**config.mk**
```make
export PLATFORM = ihp-sg13g2
export DESIGN_NAME = dice_roller_ndigit
export DESIGN_NICKNAME = d
export VERILOG_FILES = /design/src/rtl/dice_pkg.sv /design/src/rtl/dice_debounce.sv /design/src/rtl/dice_roller_ndigit.sv
export SDC_FILE = /design/constraint.sdc
export NUM_CORES = 1
export LEC_CHECK = 0
export BUFFER_PORTS_ARGS = -buffer_cell sg13g2_buf_4
export CORE_ASPECT_RATIO = 1.25
export CORE_MARGIN = 18
export CORE_UTILIZATION = 50
export CTS_CLUSTER_DIAMETER = 30
export DETAILED_ROUTE_END_ITERATION = 10
export PLACE_DENSITY = 0.7
export SETUP_SLACK_MARGIN = 0.3
export SYNTH_ARGS = -nofsm -noshare
export SYNTH_HDL_FRONTEND = slang
export SYNTH_HIERARCHICAL = 1
export SYNTH_SLANG_ARGS = --single-unit
```
**constraint.sdc**
```tcl
create_clock -name clk -period 3.7 [get_ports clk]
set_input_delay 0.555 -clock clk [delete_from_list [all_inputs] [get_ports clk]]
set_output_delay 0.555 -clock clk [all_outputs]
set_load 0.01 [all_outputs]
```
**src/rtl/dice_pkg.sv**
```systemverilog
// Shared constants, state type and 7-segment encoder for the multi-die roller.
package dice_pkg;

    // Die sides per button channel, stored as 4-digit BCD.
    localparam logic [15:0] DIE_SIDES [0:7] = '{
        16'h0004, 16'h0006, 16'h0008, 16'h0010,
        16'h0012, 16'h0020, 16'h0100, 16'h0002
    };

    typedef enum logic {
        IDLE = 1'b0,
        ROLL = 1'b1
    } roll_state_e;

    // Segment order {g,f,e,d,c,b,a}, active high.
    function automatic logic [6:0] seg7(input logic [3:0] d);
        logic [6:0] s;
        case (d)
            4'd0:    s = 7'h3F;
            4'd1:    s = 7'h06;
            4'd2:    s = 7'h5B;
            4'd3:    s = 7'h4F;
            4'd4:    s = 7'h66;
            4'd5:    s = 7'h6D;
            4'd6:    s = 7'h7D;
            4'd7:    s = 7'h07;
            4'd8:    s = 7'h7F;
            4'd9:    s = 7'h6F;
            default: s = 7'h00;
        endcase
        return s;
    endfunction

endpackage

```
**src/rtl/dice_debounce.sv**
```systemverilog
// One button channel: 2-flop synchroniser and tick-sampled run-length debouncer.
module dice_debounce #(
    parameter int DEB_SAMPLES = 3
) (
    input  logic clk,
    input  logic rst_n,
    input  logic raw,
    input  logic tick,
    output logic level
);

    logic [1:0] sync;
    logic [2:0] run;

    always_ff @(posedge clk or negedge rst_n) begin
        if (!rst_n) begin
            sync  <= 2'b00;
            run   <= 3'd0;
            level <= 1'b0;
        end else begin
            sync <= {sync[0], raw};
            if (tick) begin
                if (sync[1] == level) begin
                    run <= 3'd0;
                end else if (run == 3'(DEB_SAMPLES - 1)) begin
                    level <= ~level;
                    run   <= 3'd0;
                end else begin
                    run <= run + 3'd1;
                end
            end
        end
    end

endmodule

```
**src/rtl/dice_roller_ndigit.sv**
```systemverilog
// Multi-die electronic dice: debounced buttons, bounded BCD roll counter and
// a scanned seven-segment display with leading-zero blanking.
module dice_roller_ndigit
    import dice_pkg::*;
#(
    parameter int NDIGITS     = 3,
    parameter int NBTN        = 8,
    parameter int PRESCALE    = 10,
    parameter int DEB_SAMPLES = 3
) (
    input  logic                 clk,
    input  logic                 rst_n,
    input  logic [NBTN-1:0]      btn,
    input  logic                 seg_inv,
    input  logic                 dig_inv,
    output logic [7:0]           seg,
    output logic [NDIGITS-1:0]   dig_en,
    output logic [4*NDIGITS-1:0] result,
    output logic                 busy
);

    localparam int W  = 4 * NDIGITS;
    localparam int IW = $clog2(NDIGITS);

    if (NDIGITS < 2 || NDIGITS > 4) begin : g_bad_ndigits
        $error("NDIGITS must be 2..4");
    end
    if (NBTN < 1 || NBTN > 8) begin : g_bad_nbtn
        $error("NBTN must be 1..8");
    end
    if (DEB_SAMPLES < 2 || DEB_SAMPLES > 7) begin : g_bad_deb
        $error("DEB_SAMPLES must be 2..7");
    end
    for (genvar i = 0; i < NBTN; i++) begin : g_side_chk
        if ((DIE_SIDES[i] >> (4 * NDIGITS)) != 16'h0000) begin : g_too_wide
            $error("DIE_SIDES entry does not fit in NDIGITS digits");
        end
    end

    // Reset asserts asynchronously but releases two clocks later, on clk.
    logic [1:0] rst_pipe;
    logic       rst_int_n;

    always_ff @(posedge clk or negedge rst_n) begin
        if (!rst_n) rst_pipe <= 2'b00;
        else        rst_pipe <= {rst_pipe[0], 1'b1};
    end
    assign rst_int_n = rst_pipe[1];

    logic [PRESCALE-1:0] presc;
    logic                tick;

    always_ff @(posedge clk or negedge rst_int_n) begin
        if (!rst_int_n) presc <= '0;
        else            presc <= presc + 1'b1;
    end
    assign tick = (presc == '0);

    logic [NBTN-1:0] levels;
    logic            any;

    for (genvar i = 0; i < NBTN; i++) begin : g_deb
        dice_debounce #(.DEB_SAMPLES(DEB_SAMPLES)) u_deb (
            .clk   (clk),
            .rst_n (rst_int_n),
            .raw   (btn[i]),
            .tick  (tick),
            .level (levels[i])
        );
    end
    assign any = |levels;

    logic [2:0] low_sel;
    always_comb begin
        low_sel = 3'd0;
        for (int i = NBTN - 1; i >= 0; i--) begin
            if (levels[i]) low_sel = 3'(i);
        end
    end

    roll_state_e state, state_next;
    logic        load, step;
    logic [2:0]  sel;
    logic [W-1:0] value, value_dec, sides_new, sides_cur;

    always_ff @(posedge clk or negedge rst_int_n) begin
        if (!rst_int_n) state <= IDLE;
        else            state <= state_next;
    end

    always_comb begin
        state_next = state;
        case (state)
            IDLE:    if (any)  state_next = ROLL;
            ROLL:    if (!any) state_next = IDLE;
            default: state_next = IDLE;
        endcase
    end

    always_comb begin
        busy = (state == ROLL);
        load = (state == IDLE) && any;
        step = (state == ROLL) && any;
    end

    assign sides_new = DIE_SIDES[low_sel][W-1:0];
    assign sides_cur = DIE_SIDES[sel][W-1:0];

    // BCD decrement: a zero digit becomes 9 and passes the borrow upward.
    always_comb begin
        logic borrow;
        borrow    = 1'b1;
        value_dec = value;
        for (int d = 0; d < NDIGITS; d++) begin
            if (borrow) begin
                if (value[4*d +: 4] == 4'd0) begin
                    value_dec[4*d +: 4] = 4'd9;
                end else begin
                    value_dec[4*d +: 4] = value[4*d +: 4] - 4'd1;
                    borrow              = 1'b0;
                end
            end
        end
    end

    always_ff @(posedge clk or negedge rst_int_n) begin
        if (!rst_int_n) begin
            sel   <= 3'd0;
            value <= W'(1);
        end else if (load) begin
            sel   <= low_sel;
            value <= sides_new;
        end else if (step) begin
            value <= (value == W'(1)) ? sides_cur : value_dec;
        end
    end
    assign result = value;

    // lit[i]: digit i is shown; upper digits go dark while they and all above are 0.
    logic [NDIGITS-1:0] lit;
    always_comb begin
        logic acc;
        acc = 1'b0;
        lit = '0;
        for (int i = NDIGITS - 1; i >= 1; i--) begin
            acc    = acc | (value[4*i +: 4] != 4'd0);
            lit[i] = acc;
        end
        lit[0] = 1'b1;
    end

    logic [IW-1:0]      idx;
    logic [7:0]         seg_reg;
    logic [NDIGITS-1:0] dig_reg;

    always_ff @(posedge clk or negedge rst_int_n) begin
        if (!rst_int_n) begin
            idx     <= '0;
            seg_reg <= 8'h00;
            dig_reg <= '0;
        end else begin
            idx <= (idx == IW'(NDIGITS - 1)) ? '0 : idx + 1'b1;
            if (!busy && lit[idx]) begin
                seg_reg <= {1'b0, seg7(value[4*idx +: 4])};
                dig_reg <= NDIGITS'(1) << idx;
            end else begin
                seg_reg <= 8'h00;
                dig_reg <= '0;
            end
        end
    end

    assign seg    = seg_reg ^ {8{seg_inv}};
    assign dig_en = dig_reg ^ {NDIGITS{dig_inv}};

endmodule

```
==> metrics.md <==
| Metric | Value |
|---|---|
| Status | `finished with violations` |
| Setup TNS | `0 ns` |
| Std cell rows | `37` |
| Tot Pwr | `~2.3 mW` |
| Starting Density | `51.4%` |
| Diodes inserted | `0` |
| Setup Fix Bufs, Post-CTS | `0` |
| Mapped Nets | `approximately 480` |
| GRT Util Overall | `between 7 and 8%` |
| Worst-Skew Late Latency | `0.30 ns` |
| CTS sink cnt | `88` |
| First-pass iteration count of the detailed router | `4` |
| Core Region | `between 0.015 and 0.02 mm^2` |
| Worst-path cell chain | `or4_1 -> nor4_1 -> buf_1 -> buf_1 -> buf_1 -> nand4_1 -> o21ai_1` |
| Inserted Clock Buffers | `17` |
| Syn Area/Cell | `about 18 um^2` |
| Highest-count cells in the layout ignoring fill and taps | `dfrbpq_1 (88), o21ai_1 (47), nand2_1 (45)` |
| Bufs and invs on worst path | `3` |
| Crit path arrival time | `1.93 ns` |
| Total Wirelength | `roughly 13 mm` |
| Comb pwr share | `1.8%` |
| Commonest non-fill, non-tap cell in the layout | `dfrbpq_1` |
| DR vias | `between 3000 and 4000` |
| Clock power frac | `~41%` |
| # hold bufs at CTS | `0` |
| Well-Tap Cells | `0` |
| Die Y | `approximately 180 um` |
| Overflow after GRT | `0` |
| Mapped Cells | `between 400 and 500` |
| Max FFs per register | `24` |
| Post-cts sizing count | `0` |
| F_max | `~0.56 GHz` |
| Routability Congestion | `0.468` |
| Worst setup SP type | `flip-flop` |
| Area Growth Syn to Fin | `17.5%` |
| Internal power | `slightly below 2 mW` |
| Unrepaired setup endpoints after global routing | `no` |
| Worst setup EP type | `flip-flop` |
| Share of cells above drive strength 1 | `between 10% and 20%` |
| Data required time of the worst path | `about 3.9 ns` |
| Slowest-stage cell, CP | `nor4_1` |
| DR WL/cell | `~24 um` |
| Sw Share | `roughly 14%` |
| Pins Over Slew Limit | `0` |
| Die area | `between 0.02 and 0.03 mm^2` |
| Worst-path clk slew | `0.03 ns` |
| Number of port buffers | `35` |
| Netlist Area Pre-Place | `0.00818 mm^2` |
| Portion of total power attributed to sequential cells | `between 50% and 60%` |
| Failing checks | `max-fanout violations` |
| Switching power | `approximately 0.32 mW` |
| Largest family of logic cells by synthesized area | `simple AND/OR/NAND/NOR gates` |
| Ys Warns | `11` |
| Netlist cell types | `33` |
| Delay-heaviest family, CP | `simple AND/OR/NAND/NOR gates` |
| Max cap viols | `0` |
| CP Class | `reg -> reg` |
| Mux cell area share after synthesis | `3.33%` |
| DP HPWL | `9.78 mm` |
| Max incr delay on CP | `0.45 ns` |
| Worst VDD drop | `approximately 3.2 mV` |
| Largest net degree at the start of global routing | `17` |
| Clock Tree Buf Depth | `2` |
| Clock skew | `0.0104 ns` |
| PwrDens | `238 mW/mm^2` |
| Top reg by flops | `g_deb.u_deb/run` |
| P_leak | `around 460 nW` |
| Final nets | `554` |
| XOR/XNOR Fraction of Synth Area | `under 10%` |
| Max-fanout violation count | `1` |
| CTS tree | `done` |
| Initial antenna violation count | `0` |
| Worst Hold Class | `reg -> reg` |
| Register area share after synthesis | `a little over half` |
| Global-route wire length before repair | `21.8 mm` |
| Simple logic cell fraction of the synthesized area | `23.9%` |
| Routed Antenna Nets | `0` |
| Width of the die | `about 150 um` |
| Root Buffer | `buf_8` |
| CTS HTree Levels | `4` |
| DR iter-0 viols | `229` |
| Crit path time final | `~1.8 ns` |
| Flops & latches, synth | `88` |
| Compound-Gate Fraction of Synth Area | `between 10% and 20%` |
| Via/cell ratio | `about 6.5` |
| Fin crit share | `47.9%` |
| Utilization after layout | `a little over 60%` |
| DR DRC count | `0` |
| Relative slew slack | `approximately four fifths` |
| Final setup violation count | `0` |
| Final Hold Fails | `0` |
| Worst-Margin Slew | `between 0.5 and 0.6 ns` |
| CP most frequent cell | `buf_1` |
| IO Count | `36` |
| Vias in the first global route | `around 3500` |
| Crit path max fanout | `8` |
## final timing paths
kind                       depth (start not counted)              startpoint  slack, ns                     end
setup / recovery                                   7                presc[4]       1.93   g_deb[1].u_deb/run[0]
hold / removal                                     0  g_deb[5].u_deb/sync[0]       0.19  g_deb[5].u_deb/sync[1]
setup reg to reg                                   7                presc[4]       1.93   g_deb[1].u_deb/run[0]
hold reg to reg                                    0  g_deb[5].u_deb/sync[0]       0.19  g_deb[5].u_deb/sync[1]
max in group asynchronous                          4             rst_pipe[1]       2.39   g_deb[1].u_deb/run[0]
min in group asynchronous                          0             rst_pipe[1]       0.38   g_deb[0].u_deb/run[2]
## metrics by stage
| step | setup slack, ns | hold slack, ns | area (um^2) | std cells |
|---|---|---|---|---|
| 6_report | 1.93 | 0.192 | 9620 | 548 |
| 5_1_grt | 1.71 | 0.195 | 9620 | 548 |
| 4_1_cts | 1.90 | 0.192 | 9620 | 548 |
| 3_5_place_dp | 1.92 | 0.184 | 8820 | 523 |
| 3_3_place_gp | 2.02 | 0.184 | 8820 | 523 |
| 2_1_floorplan | 0.759 | 0.184 | 8180 | 465 |
## cell usage after synthesis
cell / instances / share of area [%]
a221oi_1: 5 / 0.89
tiehi: 1 / 0.089
nor4_2: 5 / 1.3
mux2_1: 15 / 3.3
nand3b_1: 9 / 1.4
xnor2_1: 8 / 1.4
buf_1: 7 / 0.62
or3_2: 1 / 0.18
buf_8: 2 / 0.58
and3_1: 3 / 0.47
nand3_1: 26 / 2.9
nor2_1: 24 / 2.1
or4_1: 3 / 0.53
nor2b_1: 24 / 2.7
nand2_2: 1 / 0.13
or3_1: 1 / 0.16
nand4_1: 14 / 1.9
o21ai_1: 47 / 5.2
and2_1: 5 / 0.55
nor3_2: 8 / 1.6
a21o_2: 1 / 0.18
dfrbpq_1: 88 / 53
or2_1: 4 / 0.44
nand2b_1: 8 / 0.89
nor4_1: 2 / 0.27
a21oi_1: 18 / 2.0
a22oi_1: 9 / 1.2
nand2b_2: 8 / 1.4
nand2_1: 45 / 4.0
inv_1: 28 / 1.9
xor2_1: 21 / 3.7
nor3_1: 9 / 1.0
a21o_1: 15 / 2.3
## final cells by class
cell class                 instances  area, um^2
fill                             784        6290
sequential                        88        4310
multi-input combinational        339        3610
clock buffer                      17         749
timing repair buffer              67         740
inverter                          28         152
clock inverter                     8        43.5
tie                                1        7.26
## kinds of logic (layout without fill, tap and decap cells)
group / Yosys count / count (layout)
AND/OR/NAND/NOR: 200 / 200
AO/OA/AOI/OAI: 95 / 95
flip-flops: 88 / 88
buffers and inverters: 37 / 120
other: 1 / 1
multiplexers: 15 / 15
XOR/XNOR: 29 / 29
## metal layers
| layer | up-vias | track usage, % | routed length, um |
|---|---|---|---|
| Metal5 | - | 0 | 0 |
| Metal4 | 0 | 0.0510 | 417 |
| Metal3 | 82 | 9.86 | 5090 |
| Metal2 | 1621 | 19.8 | 7570 |
| Metal1 | 1855 | - | - |
## power groups by stage
stage	clock, mW	combinational, mW	sequential [mW]
2_1_floorplan	0	0.0127	1.32
3_3_place_gp	0	0.0413	1.31
3_5_place_dp	0	0.0421	1.31
4_1_cts	0.968	0.0423	1.30
5_1_grt	1.01	0.0458	1.30
6_report	0.947	0.0414	1.30
Power figures use the tool's default switching activity.
